--- src/rtl/encoder_pkg.sv ---
// -----------------------------------------------------------------------------
// encoder_pkg
// Shared definitions for the RGB -> YUV encoder milestone:
//   - E_state_type : encoder sequencing states (one state per SRAM cycle)
//   - BT.601 colour-space coefficients, offsets and rounding constant
//   - default SRAM base addresses and frame size
//   - clip_u8 / csc helpers used by the pixel-pair converter
// -----------------------------------------------------------------------------
package encoder_pkg;

    // Each state names the cycle in which its SRAM outputs are on the pins.
    typedef enum logic [3:0] {
        S_E_IDLE = 4'd0,
        S_RD0    = 4'd1,
        S_RD1    = 4'd2,
        S_RD2    = 4'd3,
        S_RD3    = 4'd4,
        S_RD4    = 4'd5,
        S_RD5    = 4'd6,
        S_WYA    = 4'd7,
        S_WAIT   = 4'd8,
        S_CONVB  = 4'd9,
        S_WYB    = 4'd10,
        S_WU     = 4'd11,
        S_WV     = 4'd12,
        S_E_FIN  = 4'd13
    } E_state_type;

    // BT.601 coefficients (scaled by 256).
    localparam logic signed [31:0] C_Y_R = 32'sd66;
    localparam logic signed [31:0] C_Y_G = 32'sd129;
    localparam logic signed [31:0] C_Y_B = 32'sd25;
    localparam logic signed [31:0] C_U_R = -32'sd38;
    localparam logic signed [31:0] C_U_G = -32'sd74;
    localparam logic signed [31:0] C_U_B = 32'sd112;
    localparam logic signed [31:0] C_V_R = 32'sd112;
    localparam logic signed [31:0] C_V_G = -32'sd94;
    localparam logic signed [31:0] C_V_B = -32'sd18;

    localparam logic signed [31:0] Y_OFFSET  = 32'sd16;
    localparam logic signed [31:0] UV_OFFSET = 32'sd128;
    localparam logic signed [31:0] ROUND     = 32'sd128;

    // Default memory map (word addresses).
    localparam logic [17:0] Y_BASE_DEF     = 18'd0;
    localparam logic [17:0] U_BASE_DEF     = 18'd38400;
    localparam logic [17:0] V_BASE_DEF     = 18'd57600;
    localparam logic [17:0] RGB_BASE_DEF   = 18'd146944;
    localparam int          NUM_GROUPS_DEF = 19200;

    // Group counter is wide enough for a full 320x240 frame.
    localparam int GROUP_W = 15;

    // Saturate a signed intermediate into the 0..255 pixel range.
    function automatic logic [7:0] clip_u8(input logic signed [31:0] val);
        logic [7:0] res;
        if (val < 32'sd0) begin
            res = 8'd0;
        end else if (val > 32'sd255) begin
            res = 8'd255;
        end else begin
            res = val[7:0];
        end
        return res;
    endfunction

    // One colour-space component: ((cr*R + cg*G + cb*B + 128) >>> 8) + off, clipped.
    function automatic logic [7:0] csc(
        input logic        [7:0]  r,
        input logic        [7:0]  g,
        input logic        [7:0]  b,
        input logic signed [31:0] cr,
        input logic signed [31:0] cg,
        input logic signed [31:0] cb,
        input logic signed [31:0] off
    );
        logic signed [31:0] acc;
        acc = cr * $signed({24'd0, r})
            + cg * $signed({24'd0, g})
            + cb * $signed({24'd0, b})
            + ROUND;
        return clip_u8((acc >>> 5'd8) + off);
    endfunction

endpackage

--- src/rtl/rgb_pair_to_yuv.sv ---
// -----------------------------------------------------------------------------
// rgb_pair_to_yuv
// Combinational BT.601 conversion of two horizontally adjacent RGB pixels.
// Produces both luma samples and one chroma pair decimated by averaging.
// Ports:
//   r_even,g_even,b_even  in  8  first (even) pixel
//   r_odd, g_odd, b_odd   in  8  second (odd) pixel
//   y_even, y_odd         out 8  clipped luma of each pixel
//   u_avg, v_avg          out 8  (U_even+U_odd+1)>>1, same for V
// -----------------------------------------------------------------------------
module rgb_pair_to_yuv
    import encoder_pkg::*;
(
    input  logic [7:0] r_even,
    input  logic [7:0] g_even,
    input  logic [7:0] b_even,
    input  logic [7:0] r_odd,
    input  logic [7:0] g_odd,
    input  logic [7:0] b_odd,
    output logic [7:0] y_even,
    output logic [7:0] y_odd,
    output logic [7:0] u_avg,
    output logic [7:0] v_avg
);

    logic [7:0] u_even_s;
    logic [7:0] u_odd_s;
    logic [7:0] v_even_s;
    logic [7:0] v_odd_s;
    logic [8:0] u_sum_s;
    logic [8:0] v_sum_s;

    // Per-pixel conversion and 9-bit rounded chroma average.
    always_comb begin
        y_even   = csc(r_even, g_even, b_even, C_Y_R, C_Y_G, C_Y_B, Y_OFFSET);
        y_odd    = csc(r_odd,  g_odd,  b_odd,  C_Y_R, C_Y_G, C_Y_B, Y_OFFSET);
        u_even_s = csc(r_even, g_even, b_even, C_U_R, C_U_G, C_U_B, UV_OFFSET);
        u_odd_s  = csc(r_odd,  g_odd,  b_odd,  C_U_R, C_U_G, C_U_B, UV_OFFSET);
        v_even_s = csc(r_even, g_even, b_even, C_V_R, C_V_G, C_V_B, UV_OFFSET);
        v_odd_s  = csc(r_odd,  g_odd,  b_odd,  C_V_R, C_V_G, C_V_B, UV_OFFSET);
        // 255+255+1 fits in 9 bits; dropping bit 0 is the divide by two.
        u_sum_s  = {1'b0, u_even_s} + {1'b0, u_odd_s} + 9'd1;
        v_sum_s  = {1'b0, v_even_s} + {1'b0, v_odd_s} + 9'd1;
        u_avg    = u_sum_s[8:1];
        v_avg    = v_sum_s[8:1];
    end

endmodule

--- src/rtl/rgb_to_yuv_encoder.sv ---
// -----------------------------------------------------------------------------
// rgb_to_yuv_encoder
// Reads a packed RGB frame from single-port SRAM, converts to BT.601 YUV with
// 2:1 horizontal chroma decimation and writes Y, U and V planes back in the
// layout the decoder consumes. Works on 4-pixel groups in a fixed 12-cycle
// loop, started by E_start and finished with a one-cycle E_done.
// Ports:
//   CLOCK_50_I       in   1  clock
//   resetn           in   1  asynchronous active-low reset
//   E_start          in   1  start pulse, only honoured when idle
//   E_busy           out  1  frame in progress
//   E_done           out  1  one-cycle pulse after the final V write
//   SRAM_address     out 18  registered word address
//   SRAM_write_data  out 16  registered write data
//   SRAM_we_n        out  1  registered write enable, active low
//   SRAM_read_data   in  16  read data (2-cycle latency)
// -----------------------------------------------------------------------------
module rgb_to_yuv_encoder
    import encoder_pkg::*;
#(
    parameter logic [17:0] Y_BASE     = Y_BASE_DEF,
    parameter logic [17:0] U_BASE     = U_BASE_DEF,
    parameter logic [17:0] V_BASE     = V_BASE_DEF,
    parameter logic [17:0] RGB_BASE   = RGB_BASE_DEF,
    parameter int          NUM_GROUPS = NUM_GROUPS_DEF
) (
    input  logic        CLOCK_50_I,
    input  logic        resetn,
    input  logic        E_start,
    output logic        E_busy,
    output logic        E_done,
    output logic [17:0] SRAM_address,
    output logic [15:0] SRAM_write_data,
    output logic        SRAM_we_n,
    input  logic [15:0] SRAM_read_data
);

    localparam logic [GROUP_W-1:0] LAST_GROUP = GROUP_W'(NUM_GROUPS - 1);

    E_state_type        state_r;
    E_state_type        next_state_s;

    logic               start_accept_s;
    logic               is_last_s;
    logic               next_is_read_s;
    logic [17:0]        rgb_cur_s;

    logic [17:0]        rgb_addr_r;
    logic [17:0]        y_addr_r;
    logic [17:0]        u_addr_r;
    logic [17:0]        v_addr_r;
    logic [GROUP_W-1:0] group_r;

    // Captured RGB words: pair A = w0..w2, pair B = w3..w5.
    logic [15:0]        pa_w0_r;
    logic [15:0]        pa_w1_r;
    logic [15:0]        pa_w2_r;
    logic [15:0]        pb_w0_r;
    logic [15:0]        pb_w1_r;
    logic [15:0]        pb_w2_r;

    logic [15:0]        cw0_s;
    logic [15:0]        cw1_s;
    logic [15:0]        cw2_s;

    logic [7:0]         y_even_s;
    logic [7:0]         y_odd_s;
    logic [7:0]         u_avg_s;
    logic [7:0]         v_avg_s;

    logic [7:0]         u_a_r;
    logic [7:0]         v_a_r;
    logic [7:0]         u_b_r;
    logic [7:0]         v_b_r;

    logic [17:0]        addr_next_s;
    logic [15:0]        data_next_s;
    logic               we_n_next_s;
    logic               busy_next_s;
    logic               done_next_s;

    // Status decode shared by the FSM, counters and output logic.
    always_comb begin
        start_accept_s = (state_r == S_E_IDLE) && E_start;
        is_last_s      = (group_r == LAST_GROUP);
        // The first read of a frame bypasses the counter so it can issue the
        // cycle right after start while the counter reloads in parallel.
        if (state_r == S_E_IDLE) begin
            rgb_cur_s = RGB_BASE;
        end else begin
            rgb_cur_s = rgb_addr_r;
        end
        case (next_state_s)
            S_RD0, S_RD1, S_RD2, S_RD3, S_RD4, S_RD5: next_is_read_s = 1'b1;
            default:                                  next_is_read_s = 1'b0;
        endcase
    end

    // State register.
    always_ff @(posedge CLOCK_50_I or negedge resetn) begin
        if (!resetn) begin
            state_r <= S_E_IDLE;
        end else begin
            state_r <= next_state_s;
        end
    end

    // Next-state logic: fixed 12-cycle group loop.
    always_comb begin
        next_state_s = state_r;
        case (state_r)
            S_E_IDLE: begin
                if (E_start) begin
                    next_state_s = S_RD0;
                end else begin
                    next_state_s = S_E_IDLE;
                end
            end
            S_RD0:   next_state_s = S_RD1;
            S_RD1:   next_state_s = S_RD2;
            S_RD2:   next_state_s = S_RD3;
            S_RD3:   next_state_s = S_RD4;
            S_RD4:   next_state_s = S_RD5;
            S_RD5:   next_state_s = S_WYA;
            S_WYA:   next_state_s = S_WAIT;
            S_WAIT:  next_state_s = S_CONVB;
            S_CONVB: next_state_s = S_WYB;
            S_WYB:   next_state_s = S_WU;
            S_WU:    next_state_s = S_WV;
            S_WV: begin
                if (is_last_s) begin
                    next_state_s = S_E_FIN;
                end else begin
                    next_state_s = S_RD0;
                end
            end
            S_E_FIN: next_state_s = S_E_IDLE;
            default: next_state_s = S_E_IDLE;
        endcase
    end

    // Output logic: computes the SRAM/handshake values for the state being entered.
    always_comb begin
        addr_next_s = SRAM_address;
        data_next_s = SRAM_write_data;
        we_n_next_s = 1'b1;
        busy_next_s = 1'b0;
        done_next_s = 1'b0;
        case (next_state_s)
            S_RD0, S_RD1, S_RD2, S_RD3, S_RD4, S_RD5: begin
                addr_next_s = rgb_cur_s;
                busy_next_s = 1'b1;
            end
            // Luma writes take the converter output directly; it is driven
            // by pair A in S_RD5 and by pair B in S_CONVB.
            S_WYA, S_WYB: begin
                addr_next_s = y_addr_r;
                data_next_s = {y_even_s, y_odd_s};
                we_n_next_s = 1'b0;
                busy_next_s = 1'b1;
            end
            S_WAIT, S_CONVB: begin
                busy_next_s = 1'b1;
            end
            S_WU: begin
                addr_next_s = u_addr_r;
                data_next_s = {u_a_r, u_b_r};
                we_n_next_s = 1'b0;
                busy_next_s = 1'b1;
            end
            S_WV: begin
                addr_next_s = v_addr_r;
                data_next_s = {v_a_r, v_b_r};
                we_n_next_s = 1'b0;
                busy_next_s = 1'b1;
            end
            S_E_FIN: begin
                done_next_s = 1'b1;
            end
            default: begin
                busy_next_s = 1'b0;
            end
        endcase
    end

    // Registered SRAM and handshake outputs.
    always_ff @(posedge CLOCK_50_I or negedge resetn) begin
        if (!resetn) begin
            SRAM_address    <= 18'd0;
            SRAM_write_data <= 16'd0;
            SRAM_we_n       <= 1'b1;
            E_busy          <= 1'b0;
            E_done          <= 1'b0;
        end else begin
            SRAM_address    <= addr_next_s;
            SRAM_write_data <= data_next_s;
            SRAM_we_n       <= we_n_next_s;
            E_busy          <= busy_next_s;
            E_done          <= done_next_s;
        end
    end

    // Address and group counters; reloaded on every accepted start.
    always_ff @(posedge CLOCK_50_I or negedge resetn) begin
        if (!resetn) begin
            rgb_addr_r <= RGB_BASE;
            y_addr_r   <= Y_BASE;
            u_addr_r   <= U_BASE;
            v_addr_r   <= V_BASE;
            group_r    <= '0;
        end else begin
            if (next_is_read_s) begin
                rgb_addr_r <= rgb_cur_s + 18'd1;
            end else begin
                rgb_addr_r <= rgb_addr_r;
            end

            if (start_accept_s) begin
                y_addr_r <= Y_BASE;
            end else if ((next_state_s == S_WYA) || (next_state_s == S_WYB)) begin
                y_addr_r <= y_addr_r + 18'd1;
            end else begin
                y_addr_r <= y_addr_r;
            end

            if (start_accept_s) begin
                u_addr_r <= U_BASE;
            end else if (next_state_s == S_WU) begin
                u_addr_r <= u_addr_r + 18'd1;
            end else begin
                u_addr_r <= u_addr_r;
            end

            if (start_accept_s) begin
                v_addr_r <= V_BASE;
            end else if (next_state_s == S_WV) begin
                v_addr_r <= v_addr_r + 18'd1;
            end else begin
                v_addr_r <= v_addr_r;
            end

            if (start_accept_s) begin
                group_r <= '0;
            end else if (state_r == S_WV) begin
                group_r <= group_r + 1'b1;
            end else begin
                group_r <= group_r;
            end
        end
    end

    // Read-data capture: data for a read issued in cycle c lands at the end of c+2.
    always_ff @(posedge CLOCK_50_I or negedge resetn) begin
        if (!resetn) begin
            pa_w0_r <= 16'd0;
            pa_w1_r <= 16'd0;
            pa_w2_r <= 16'd0;
            pb_w0_r <= 16'd0;
            pb_w1_r <= 16'd0;
            pb_w2_r <= 16'd0;
        end else begin
            case (state_r)
                S_RD2:   pa_w0_r <= SRAM_read_data;
                S_RD3:   pa_w1_r <= SRAM_read_data;
                S_RD4:   pa_w2_r <= SRAM_read_data;
                S_RD5:   pb_w0_r <= SRAM_read_data;
                S_WYA:   pb_w1_r <= SRAM_read_data;
                S_WAIT:  pb_w2_r <= SRAM_read_data;
                default: pa_w0_r <= pa_w0_r;
            endcase
        end
    end

    // Converter input select: pair B only while it is being converted.
    always_comb begin
        if (state_r == S_CONVB) begin
            cw0_s = pb_w0_r;
            cw1_s = pb_w1_r;
            cw2_s = pb_w2_r;
        end else begin
            cw0_s = pa_w0_r;
            cw1_s = pa_w1_r;
            cw2_s = pa_w2_r;
        end
    end

    // Word layout: {R0,G0} {B0,R1} {G1,B1}.
    rgb_pair_to_yuv u_conv (
        .r_even (cw0_s[15:8]),
        .g_even (cw0_s[7:0]),
        .b_even (cw1_s[15:8]),
        .r_odd  (cw1_s[7:0]),
        .g_odd  (cw2_s[15:8]),
        .b_odd  (cw2_s[7:0]),
        .y_even (y_even_s),
        .y_odd  (y_odd_s),
        .u_avg  (u_avg_s),
        .v_avg  (v_avg_s)
    );

    // Hold decimated chroma of both pairs until the U/V writes at the group end.
    always_ff @(posedge CLOCK_50_I or negedge resetn) begin
        if (!resetn) begin
            u_a_r <= 8'd0;
            v_a_r <= 8'd0;
            u_b_r <= 8'd0;
            v_b_r <= 8'd0;
        end else begin
            case (state_r)
                S_RD5: begin
                    u_a_r <= u_avg_s;
                    v_a_r <= v_avg_s;
                end
                S_CONVB: begin
                    u_b_r <= u_avg_s;
                    v_b_r <= v_avg_s;
                end
                default: begin
                    u_a_r <= u_a_r;
                end
            endcase
        end
    end

endmodule

--- config.mk ---
export PLATFORM = ihp-sg13g2
export DESIGN_NAME = rgb_to_yuv_encoder
export DESIGN_NICKNAME = d
export VERILOG_FILES = /design/src/rtl/encoder_pkg.sv /design/src/rtl/rgb_pair_to_yuv.sv /design/src/rtl/rgb_to_yuv_encoder.sv
export SDC_FILE = /design/constraint.sdc
export NUM_CORES = 1
export LEC_CHECK = 0
export ABC_AREA = 1
export BUFFER_PORTS_ARGS = -buffer_cell sg13g2_buf_2
export CAP_MARGIN = 20
export CELL_PAD_IN_SITES_DETAIL_PLACEMENT = 0
export CELL_PAD_IN_SITES_GLOBAL_PLACEMENT = 2
export CORE_MARGIN = 30
export CORE_UTILIZATION = 40
export DETAILED_ROUTE_END_ITERATION = 8
export GPL_ROUTABILITY_DRIVEN = 0
export PLACE_DENSITY = 0.93
export SLEW_MARGIN = 30
export SYNTH_ARGS = -nofsm -noshare
export SYNTH_HDL_FRONTEND = slang
export SYNTH_SLANG_ARGS = --single-unit
export TNS_END_PERCENT = 10
--- constraint.sdc ---
create_clock -name CLOCK_50_I -period 4.5 [get_ports CLOCK_50_I]
set_clock_uncertainty 0.05 [all_clocks]
set_input_delay 0.9 -clock CLOCK_50_I [delete_from_list [all_inputs] [get_ports CLOCK_50_I]]
set_output_delay 0.9 -clock CLOCK_50_I [all_outputs]
set_load 0.01 [all_outputs]
# Yosys cells after proc, flatten, opt, wreduce, memory -nomap -nowiden
# Cells that the tools add are included.
# word_totals
ff_bits,256
input_bits,19
out_inout_bits,37
# op_classes
add_sub_neg,33
mul,18
order_cmp,12
n_eq_ne,26
mux,33
reduce_logical,13
# op_table
operator,count
$add 32x32->32,12
$add 32x9->32 const B,6
$gt 32x9->1 const B,6
$lt 32x1->1 const B,6
$mux 18,7
$add 24x9->25 const B,4
$mux 8,12
$add 18x1->18 const B,4
$pmux 18 s4,1
$mul 7x9->16 const A,4
$pmux 4 s13,1
$add 24x6->25 const B,2
$mux 16,3
$pmux 16 s3,1
$eq 4x4->1 const B,11
$mul 3x8->11 const A,4
$eq 4x3->1 const B,8
$mul 8x8->16 const A,2
$mul 6x9->15 const A,2
$mux 15,2
$mul 5x9->14 const A,2
$mul 6x8->14 const A,2
$mul 5x8->13 const A,2
$add 8x8->9,2
17 further kinds,29

# Logic depth before layout (Yosys ltp)
# Gate-level depths: netlist of the first run.
# logic_depth
word_depth,12
mapped_depth,58
mapped_depth_nobuf,51

# Hierarchy
# A second synthesis of the first run with hierarchy kept.
# hier_totals
hier_cells,4133
hier_area_um2,49575.2
# modules_own_cells
module,n_inst,cells_each,area_each_um2,seq_area_each_um2
rgb_pair_to_yuv,1,2855,28115.3,0.0
rgb_to_yuv_encoder,1,1278,21459.9,12541.1

# Worst setup path before layout of the first run
# Ideal clock, no wire load.
# synth_timing
kind,register to register
from,register state_r[0]
to,register u_b_r[7]
setup_ps,116
arrival_time_ps,3799
path_slack_ps,534
path_stages_with_launch,46
synth_period_minus_slack_ps,3966
path_cell_list,dfrbpq_1 > buf_16 > inv_4 > nor2_2 > buf_8 > nand2_2 > buf_8 > buf_16 > buf_8 > buf_16 > buf_16 > o21ai_1 > buf_4 > xnor2_1 > xnor2_1 > xnor2_1 > inv_1 > a21oi_1 > [... 10 more ...] > nand2b_2 > buf_4 > nand2_2 > nand2_2 > nand3_1 > buf_4 > nand3_1 > nand3_1 > nand3_1 > nand2_2 > xor2_1 > xnor2_1 > nand2_2 > nand2_2 > nand2_2 > nand2_2 > nand2_2 > nand2_2
# synth_via
elab_chain_len,12
word_cells_on_any_way,28
classes_between,10 x add/sub; 6 x mul; 4 x order compare; 1 x eq/ne; 7 x mux
# synth_lines
element,line,text
from (decl),rgb_to_yuv_encoder.sv:40,E_state_type state_r;
from (signal assigned),rgb_to_yuv_encoder.sv:104,state_r <= next_state_s;
$eq 4x4->1 (*),"rgb_to_yuv_encoder.sv:276, rgb_to_yuv_encoder.sv:309",
$mux 16,rgb_to_yuv_encoder.sv:276,if (state_r == S_CONVB) begin
$mul 6x9->15 or $mul 7x9->16 (tied branches),"encoder_pkg.sv:78, encoder_pkg.sv:79",
$add 32x32->32,encoder_pkg.sv:79,"+ cg * $signed({24'd0, g})"
$add 32x32->32,encoder_pkg.sv:80,"+ cb * $signed({24'd0, b})"
$add 32x9->32,encoder_pkg.sv:81,+ ROUND;
$add 24x9->25,encoder_pkg.sv:82,return clip_u8((acc >>> 5'd8) + off);
$gt 32x9->1,encoder_pkg.sv:59,end else if (val > 32'sd255) begin
$mux 8,encoder_pkg.sv:59,
$mux 8,encoder_pkg.sv:57,if (val < 32'sd0) begin
$add 8x8->9,rgb_pair_to_yuv.sv:42,"u_sum_s = {1'b0, u_even_s} + {1'b0, u_odd_s} + 9'd1;"
$add 9x1->9,rgb_pair_to_yuv.sv:42,
to (signal assigned),rgb_to_yuv_encoder.sv:315,u_b_r <= u_avg_s;
to (decl),rgb_to_yuv_encoder.sv:73,logic [7:0] u_b_r;
# Every way passes the cells marked *; elsewhere a longest branch is shown, timed or not.
# A chain may end at the register's enable or synchronous reset.

# Final worst setup path of the first run
# layout_timing
from,register state_r[0]
to,register v_b_r[7]
# layout_via
elab_chain_len,12
word_cells_on_any_way,28
classes_between,10 x add/sub; 6 x mul; 4 x order compare; 1 x eq/ne; 7 x mux
# layout_lines
element,line,text
$eq 4x4->1 (*),"rgb_to_yuv_encoder.sv:276, rgb_to_yuv_encoder.sv:309",
$mux 16,rgb_to_yuv_encoder.sv:276,
$mul 7x9->16 or $mul 3x8->11 (tied branches),"encoder_pkg.sv:79, encoder_pkg.sv:78",
$add 32x32->32,encoder_pkg.sv:79,
$add 32x32->32,encoder_pkg.sv:80,
$add 32x9->32,encoder_pkg.sv:81,
$add 24x9->25,encoder_pkg.sv:82,
$gt 32x9->1,encoder_pkg.sv:59,
$mux 8,encoder_pkg.sv:59,
$mux 8,encoder_pkg.sv:57,
$add 8x8->9,rgb_pair_to_yuv.sv:43,"v_sum_s = {1'b0, v_even_s} + {1'b0, v_odd_s} + 9'd1;"
$add 9x1->9,rgb_pair_to_yuv.sv:43,
to (signal assigned),rgb_to_yuv_encoder.sv:316,v_b_r <= v_avg_s;
to (decl),rgb_to_yuv_encoder.sv:74,logic [7:0] v_b_r;
# Marks and branches as above.

==> out/qor.yml, run 1 <==
final_common_cell: "nand2_1"
die_x_um: 417
arrival_ns: 4.34
slowest_stage: "dfrbpq_2"
dp_hpwl_um: 94500
yosys.area.top_type: "dfrbpq_1"
cts_max_path_buffers: 3
cts_tree: "built"
area_growth_syn_to_layout_pct: 8.61
setup-tns-final_ns: 0
hold_path.startpoint: "pa_w0_r[7]"
initial_utilization: 0.402
finalInstanceArea_um2: 55200
coreArea_um2: 127000
multiInputGateArea_um2: 32900
setup_violations: 0
slew_violations: 0
regArea_um2: 12500
path_buf_inv: 10
diodes: 0
avgRoutedWirePerCell_um: 23.9
io_buffers: 55
utilization: 0.436
reg2regPathDepth: 45
r2r_end: "v_b_r[7]"
grt_max_degree: 9
dieArea_um2: 174000
clock-sinks: 256
route.detailed.drc: 0
r2r_start: "state_r[0]"
cts_buffers: 42
cp_common_cell: "nand2_2"
crit_cells: 45
synth-seq-cells: 256
rsz0062_at_grt: "yes"
crit_type: "flip-flop to flip-flop"
grt_pass1_wl_um: 169000
min_to: "pa_w0_r[7]"
dr.pass1.iters: 5
tap_cells: 0
max_slew.worst_pin.slew_ns: 0.612
r2r_slack_ns: 0.26
cap_violations: 0
ys_seq_area_frac: 0.247
vias_per_cell: 5.80
layout_common_cells: "nand2_1, inv_1, nor2_1"
antenna_found_initial: 0
max_stage_delay_ns: 0.20
die_y_um: 417
dpl_cell_area_um2: 50500
path_delay_family: "simple AND/OR/NAND/NOR gates"
setup.worst_path.start_class: "flip-flop"
hold_viol_final: 0
status: "finished, final reports clean"
clockRootBuffer: "buf_16"
layout.nets: 4774
clk_pin_slew_ns: 0.03
p_per_area_nw_per_um2: 290
fin_hold_ws_ns: 0.236
drv_fanout: 0
ys.flop_type: "dfrbpq_1"
grt.total_usage: 0.0822
power.leakage_nw: 4710
hp-class: "flip-flop to flip-flop"
yosys_warnings: 1
avgSynthCellArea_um2: 11.6
ios: 56
ys_top_cells_by_area: "dfrbpq_1, nand2_1, xnor2_1"
synth_top_area_share: 0.247
whs_path_depth: 2
finalCritPeriodShare: 0.942
drtIter0Drc: 1181
routed_wl_um: 114000
ys_types: 36
clock_latency_ns: 0.28
synth_area_um2: 50900
fmax_ghz: 0.236
grt_pass1_vias: 26300
fin_crit_ns: 4.24
timing.critical_path.fanout_max: 8
end_kind: "flip-flop"
drive_above_1_share: 0.126
htreeDepth: 3
syn_inst: 4396
ant_nets: 0
fill_cells: 8136
max_slew_margin: 0.756
ir_worst_vdd_mv: 18.6
vias: 27600
overflow: 0
rows: 94
syn_nets: 4415
worstPathRequired_ns: 4.61
[cell usage after synthesis, types with 4 or more instances]
master    instances
a21o_1           31
a21oi_1         257
a21oi_2          16
a221oi_1         31
a22oi_1          38
and2_1           31
buf_1            89
buf_16            9
buf_2            38
buf_4            49
buf_8            42
dfrbpq_1        256
inv_1           449
inv_2            20
inv_4            11
nand2_1         905
nand2_2         171
nand2b_1        150
nand2b_2         13
nand3_1         314
nand3b_1         25
nand4_1          12
nor2_1          434
nor2_2           18
nor2b_1         107
nor2b_2           4
nor3_1           72
nor4_1            5
o21ai_1         277
or2_1             9
xnor2_1         347
xor2_1          157
[what timing repair did]
action | in CTS | in global routing
setup endpoints to repair | 13 | 31
gates cloned | 0 | 0
setup buffers | 3 | 192
hold buffers | 0 | 0
pin swaps | 2 | 198
resized for setup | 6 | 172
[routing by layer]
| metal | wire, um | GRT usage | vias to the layer above |
|---|---|---|---|
| Metal3 | 55800 | 0.151 | 435 |
| Metal1 | - | - | 14800 |
| Metal2 | 55300 | 0.179 | 12400 |
| Metal5 | 52 | 0 | - |
| Metal4 | 2780 | 0.000218 | 6 |
[through the flow]
step | power (mW) | instances | setup WS [ns]
after CTS | 15.2 | 4571 | 0.00409
after floorplan | 10.6 | 4396 | 0.534
after global placement | 12.6 | 4516 | -0.0590
after global routing | 17.2 | 4763 | -0.131
final | 16.0 | 4763 | 0.263
after detailed placement | 12.8 | 4516 | -0.122
[power by group]
| part | internal (mW) | switching (mW) |
|---|---|---|
| logic | 4.08 | 6.19 |
| clock network | 1.62 | 0.746 |
| registers | 3.31 | 0.101 |
| total | 9.00 | 7.03 |
[cell type report]
type,instances,share of cell area
Sequential cell,256,0.227
Timing Repair Buffer,542,0.0855
Multi-Input combinational cell,3430,0.596
Clock inverter,2,0.000230
Inverter,483,0.0504
Clock buffer,50,0.0411
[cell families after synthesis]
family / count (synthesis) / synth area share
AOI/OAI and AO/OA: 650 / 0.125
xor gates and xnor gates: 504 / 0.144
buffers and inverters: 710 / 0.115
muxes: 2 / 0.000714
and+or+nand+nor: 2274 / 0.369
DFF: 256 / 0.247
[sequential cells by signal, summed over array words and instances, names as in the netlist, 4 cells and up]
name / flops
v_a_r: 8
y_addr_r: 18
group_r: 15
pb_w0_r: 16
SRAM_write_data: 16
state_r: 4
pb_w1_r: 16
pa_w0_r: 16
pa_w1_r: 16
SRAM_address: 18
v_addr_r: 18
v_b_r: 8
rgb_addr_r: 18
u_a_r: 8
u_b_r: 8
pa_w2_r: 16
u_addr_r: 18
pb_w2_r: 16
[tightest hold or removal path: stages, from the launching register on]
cell and delay, ns:
dfrbpq_1 0.17, nand2_1 0.04, o21ai_1 0.04
[how the worst max path moves through the flow]
stage / end / start / slack, ns
final: v_b_r[7] / state_r[0] / 0.26
after global routing: v_a_r[7] / state_r[0] / -0.13
after CTS: u_b_r[7] / state_r[0] / 0.004
after detailed placement: v_a_r[7] / state_r[0] / -0.12
after global placement: v_a_r[7] / state_r[0] / -0.06
after floorplan: u_b_r[7] / state_r[0] / 0.53
Note: power is estimated with default switching activity, not from simulation.
==> inputs of run 2 (changes only) <==
--- a/config.mk
+++ b/config.mk
@@ -14,7 +14,7 @@
 export CORE_UTILIZATION = 40
 export DETAILED_ROUTE_END_ITERATION = 8
 export GPL_ROUTABILITY_DRIVEN = 0
-export PLACE_DENSITY = 0.93
+export PLACE_DENSITY_LB_ADDON = 0.1
 export SLEW_MARGIN = 30
 export SYNTH_ARGS = -nofsm -noshare
 export SYNTH_HDL_FRONTEND = slang
==> run 2 against run 1 <==
Compared with the run above: worst setup slack got worse by 0.028 ns; combinational power is 11% higher; global-route usage grew 0.81 points; wire length is 7.0% higher; maximum frequency down 0.65%; clock power up 2%; count of clock-buffer cells in the layout is the same; sequential power hardly changed; sequential share of layout area fell by 0.68 points; cell area grew 3.1%; critical path type unchanged.
==> out/qor.yml, run 2 (synthesis gave the netlist of run 1 again) <==
rows: 94  # unchanged
hold_path.startpoint: "SRAM_address[11]"
worst_slack_ns: 0.235  # -0.0277 ns
r2r_end: "u_b_r[7]"
ir_worst_vdd_mv: 32.6  # +76%
clk_pin_slew_ns: 0.02  # about the same
drtIter0Drc: 1106  # -6.4%
overflow: 0  # unchanged
max_slew.worst_pin.slew_ns: 0.588  # -0.0246 ns
r2r_slack_ns: 0.24  # -0.03 ns
finalCritPeriodShare: 0.948  # +0.00615
power.leakage_nw: 4570  # -3.0%
grt_pass1_wl_um: 185000  # +9.0%
die_x_um: 417  # unchanged
wl_metal4_um: 1660  # -40%
grt.total_usage: 0.0903  # +0.00810
whs_path_depth: 2  # unchanged
comb_power_share: 0.663  # +0.023
area_growth_syn_to_layout_pct: 11.9
timing.critical_path.fanout_max: 8  # unchanged
worstPathRequired_ns: 4.61  # about the same
setup_violations: 0  # unchanged
dr.pass1.iters: 4  # -1
fin_hold_ws_ns: 0.233  # -0.00282 ns
crit_start: "state_r[3]"
cp_common_cell: "nand2_2"
max_slew_margin: 0.766  # +0.00981
vias_per_cell: 5.62  # -3.0%
coreArea_um2: 127000  # unchanged
hold_buffers: 0  # unchanged
vias: 27900  # +1.0%
clkPwrFrac: 0.139  # -0.008
io_buffers: 55  # unchanged
fmax_ghz: 0.234  # -0.65%
cts_buffers: 42  # unchanged
p_seq_frac: 0.198  # -0.015
crit_type: "flip-flop to flip-flop"
switchingPower_mw: 7.42  # +5.5%
die_y_um: 417  # unchanged
max_stage_delay_ns: 0.19  # about the same
pre_cts_ws_ns: -0.0781  # +0.0439 ns
dieArea_um2: 174000  # unchanged
r2r_start: "state_r[3]"
ant_nets: 0  # unchanged
end_kind: "flip-flop"
ios: 56  # unchanged
p_per_area_nw_per_um2: 303  # +4.3%
dp_hpwl_um: 103000  # +8.8%
hp-class: "flip-flop to flip-flop"
avgRoutedWirePerCell_um: 24.6  # +2.7%
antenna_found_initial: 1  # +1
dp_cells: 4772  # +5.7%
route.metal3.wl_um: 57300  # +2.6%
layout_common_cells: "nand2_1, buf_1, inv_1"
layout.nets: 4974  # +4.2%
final_cells: 4963  # +4.2%
min_to: "SRAM_address[11]"
cts_max_path_buffers: 3  # unchanged
setup-tns-final_ns: 0  # unchanged
clock_latency_ns: 0.28  # about the same
drv_fanout: 0  # unchanged
slowest_stage: "dfrbpq_2"
slew_violations: 0  # unchanged
cts_tree: "built"
status: "finished, final reports clean"
setup.worst_path.start_class: "flip-flop"
hold_viol_final: 0  # unchanged
grt_pass1_vias: 28000  # +6.6%
internal_power_mw: 9.81  # +9.0%
p_sw_frac: 0.431  # -0.00789
diodes: 0  # unchanged
tap_cells: 0  # unchanged
wl_metal2_um: 63000  # +14%
htreeDepth: 3  # unchanged
fin_crit_ns: 4.26  # +0.0277 ns
initial_utilization: 0.402  # unchanged
reg2regPathDepth: 41  # -8.9%
routed_wl_um: 122000  # +7.0%
route.detailed.drc: 0  # unchanged
drive_above_1_share: 0.125  # -0.00166
grt_max_degree: 9  # unchanged
final_common_cell: "nand2_1"
clockRootBuffer: "buf_16"
rsz0062_at_grt: "yes"
fill_cells: 8310  # +2.1%
cap_violations: 0  # unchanged
arrival_ns: 4.38  # +0.04 ns
clock-sinks: 256  # unchanged
-- run 2: cell types whose count changed in the layout (fill, tap and decap cells not counted), sizes merged --
cell  change
buf     +200
-- run 2: per-stage QoR --
step	util	cell area, um^2	power (mW)
2_1_floorplan	-	50900	10.6
3_3_place_gp	0.417	52700	14.3
3_5_place_dp	0.417	52700	14.3
4_1_cts	0.435	55100	16.8
5_1_grt	0.450	56900	18.7
6_report	0.450	56900	17.2
-- run 2: worst max-delay path, delay by kind of cell (launching register included) --
family	cells	cell delay, ns
xor+xnor	8	1.26
compound gates	2	0.24
buf+inv	11	0.92
simple gates	20	1.48
flops	1	0.19
-- run 2: layout make-up --
class / count / area [um^2] / area share
multi-input combinational: 3430 / 32900 / 0.578
timing repair buffer: 742 / 6430 / 0.113
clock buffer: 50 / 2270 / 0.0398
inverter: 483 / 2780 / 0.0488
sequential: 256 / 12500 / 0.220
clock inverter: 2 / 10.9 / 0.000191
-- run 2: worst max-delay path by stage --
stage	to	slack, ns	cells past startpoint
floorplan	u_b_r[7]	0.53	45
global placement	u_a_r[7]	0.10	44
detailed placement	u_a_r[7]	-0.08	42
CTS	u_a_r[7]	0.002	41
global route	u_b_r[7]	-0.12	41
finish	u_b_r[7]	0.24	41
-- run 2: per-layer routing --
layer,track usage,vias to the layer above,share of wire
Metal2,0.208,12500,0.52
Metal4,0,0,0.014
Metal1,-,15200,-
Metal5,0,-,0
Metal3,0.158,248,0.47
-- run 2: timing repair --
| action | in CTS | in global routing |
|---|---|---|
| endpoints found under the hold margin | 0 | 0 |
| setup endpoints to repair | 6 | 35 |
| pin swaps | 7 | 174 |
| setup buffers | 5 | 134 |
| resized for setup | 4 | 181 |
-- run 2: power by group through the flow --
stage	combinational [mW]	sequential, mW	clock [mW]
5_1_grt	12.8	3.43	2.49
3_3_place_gp	10.8	3.44	0
2_1_floorplan	7.17	3.41	0
6_report	11.4	3.42	2.40
4_1_cts	11.0	3.42	2.41
3_5_place_dp	10.9	3.44	0
==> inputs of run 3 (changes only) <==
--- a/config.mk
+++ b/config.mk
@@ -10,6 +10,7 @@
 export CAP_MARGIN = 20
 export CELL_PAD_IN_SITES_DETAIL_PLACEMENT = 0
 export CELL_PAD_IN_SITES_GLOBAL_PLACEMENT = 2
+export CORE_ASPECT_RATIO = 1.25
 export CORE_MARGIN = 30
 export CORE_UTILIZATION = 40
 export DETAILED_ROUTE_END_ITERATION = 8
==> run 3 against run 2 <==
Compared with the run above: flip-flop and latch count did not move; wire length decreased by 0.91%; highest routed layer is now Metal5; cell count shrank 4.6%; worst hold slack improved by 0.0011 ns; total power down 9.3%; critical path depth increased by 2; via count decreased by 1.7%; critical path type unchanged; worst setup slack improved by 0.066 ns; utilization fell by 1.8 points.
==> out/qor.yml, run 3 (synthesis gave the netlist of run 1 again) <==
diodes: 0  # unchanged
grt.total_usage: 0.0882  # -0.00209
tap_cells: 0  # unchanged
crit_type: "flip-flop to flip-flop"
vias_per_cell: 5.79  # +3.0%
finalCritPeriodShare: 0.933  # -0.0147
path_delay_family: "simple AND/OR/NAND/NOR gates"
grt_max_degree: 9  # unchanged
timing.critical_path.fanout_max: 8  # unchanged
cp_common_cell: "nand2_2"
rsz0062_at_grt: "yes"
ant_nets: 0  # unchanged
overflow: 0  # unchanged
max_slew_margin: 0.749  # -0.0164
dpl_cell_area_um2: 50600  # -4.2%
clockRootBuffer: "buf_16"
clock-sinks: 256  # unchanged
internal_power_mw: 8.56  # -13%
vias: 27400  # -1.7%
r2r_start: "state_r[3]"
dr.pass1.iters: 5  # +1
dieArea_um2: 174000  # +0.15%
end_kind: "flip-flop"
power.leakage_nw: 4670  # +2.3%
total_power_mw: 15.6  # -9.3%
hold_viol_final: 0  # unchanged
path_buf_inv: 9  # -2
clock_latency_ns: 0.27  # about the same
drtIter0Drc: 1143  # +3.3%
area_growth_syn_to_layout_pct: 7.32
crit_start: "state_r[3]"
grt_pass1_vias: 26900  # -3.9%
fmax_ghz: 0.238  # +1.6%
comb_power_share: 0.651  # -0.012
hold_path.startpoint: "SRAM_address[1]"
die_y_um: 459  # +10%
initial_utilization: 0.403  # +0.000768
metal3_usage: 0.148  # -0.00965
setup_violations: 0  # unchanged
p_per_area_nw_per_um2: 287  # -5.4%
layout_common_cells: "nand2_1, inv_1, nor2_1"
p_sw_frac: 0.452  # +0.0219
cts_buffers: 41  # -2.4%
dp_hpwl_um: 103000  # -0.27%
coreArea_um2: 126000  # -0.19%
gr-usage-metal4: 0.000798  # +0.000798
routed_wl_um: 121000  # -0.91%
drv_fanout: 0  # unchanged
io_buffers: 55  # unchanged
finalInstanceArea_um2: 54600  # -4.1%
ios: 56  # unchanged
cts_max_path_buffers: 3  # unchanged
htreeDepth: 3  # unchanged
clk_pin_slew_ns: 0.03  # about the same
cts_tree: "built"
clkPwrFrac: 0.131  # -0.008
slowest_stage: "dfrbpq_2"
top_usage_layer: "Metal2"
fin_crit_ns: 4.20  # -0.0663 ns
rows: 105  # +12%
switchingPower_mw: 7.08  # -4.7%
worstPathRequired_ns: 4.61  # about the same
multiInputGateArea_um2: 32800  # -0.19%
regArea_um2: 12500  # about the same
die_x_um: 379  # -9.0%
metal2_usage: 0.210  # +0.00188
grt_pass1_wl_um: 179000  # -2.8%
hp-class: "flip-flop to flip-flop"
setup.worst_path.start_class: "flip-flop"
max_stage_delay_ns: 0.20  # about the same
status: "finished, final reports clean"
max_slew.worst_pin.slew_ns: 0.629  # +0.0412 ns
ir_worst_vdd_mv: 56.7  # +74%
slew_violations: 0  # unchanged
final_common_cell: "nand2_1"
drive_above_1_share: 0.120  # -0.00440
p_seq_frac: 0.218  # +0.020
layout.nets: 4758  # -4.3%
antenna_found_initial: 0  # -1
fill_cells: 8394  # +1.0%
cap_violations: 0  # unchanged
route.detailed.drc: 0  # unchanged
avgRoutedWirePerCell_um: 25.5  # +3.8%
arrival_ns: 4.31  # -0.07 ns
## run 3: worst paths after layout
path                                       endpoint  slack (ns)  depth (start not counted)
min in group asynchronous       SRAM_write_data[14]        1.11                          2
worst max-delay path                       v_b_r[7]        0.30                         43
worst min-delay path                SRAM_address[1]        0.23                          2
worst max register to register             v_b_r[7]        0.30                         43
worst min register to register      SRAM_address[1]        0.23                          2
max in group asynchronous                  u_a_r[2]        2.49                          5
## run 3: area by class of cell
cell class | instances | area share
clock buffer | 41 | 0.0341
inverter | 483 | 0.0508
multi-input combinational | 3430 | 0.602
sequential | 256 | 0.230
timing repair buffer | 527 | 0.0837
## run 3: layer usage
| layer | vias to the layer above | wire [um] |
|---|---|---|
| Metal1 | 14700 | - |
| Metal2 | 12400 | 64500 |
| Metal3 | 320 | 54000 |
| Metal4 | 2 | 2260 |
| Metal5 | - | 3 |
## run 3: worst reg2reg max path, delay by kind of cell, from the launching register on
kind | cells | stage delay (ns)
and+or+nand+nor | 25 | 1.67
buffers and inverters | 9 | 0.86
DFF | 1 | 0.20
xor gates and xnor gates | 4 | 0.67
AOI/OAI and AO/OA | 5 | 0.63
## run 3: power by group through the flow
stage	clock network [mW]	registers, mW	logic (mW)
floorplan	0	3.41	7.17
global placement	0	3.44	9.45
detailed placement	0	3.44	9.49
CTS	2.05	3.42	9.52
global route	2.14	3.44	11.3
finish	2.04	3.41	10.2
## run 3: what timing repair did
item,CTS,global route
hold buffers,0,0
endpoints found under the hold margin,0,0
pin swaps,1,189
setup endpoints to repair,16,37
cloned,0,0
resized for setup,1,169
setup buffers,5,170
## run 3: per-stage QoR
stage	std cells	utilization	worst slack [ns]	TNS [ns]	hold slack, ns
floorplan	4396	-	0.534	0	0.216
global placement	4521	0.400	-0.0386	-0.103	0.226
detailed placement	4521	0.400	-0.114	-0.588	0.229
CTS	4567	0.415	-0.0152	-0.0302	0.236
global route	4737	0.432	-0.0623	-0.404	0.242
finish	4737	0.432	0.301	0	0.234
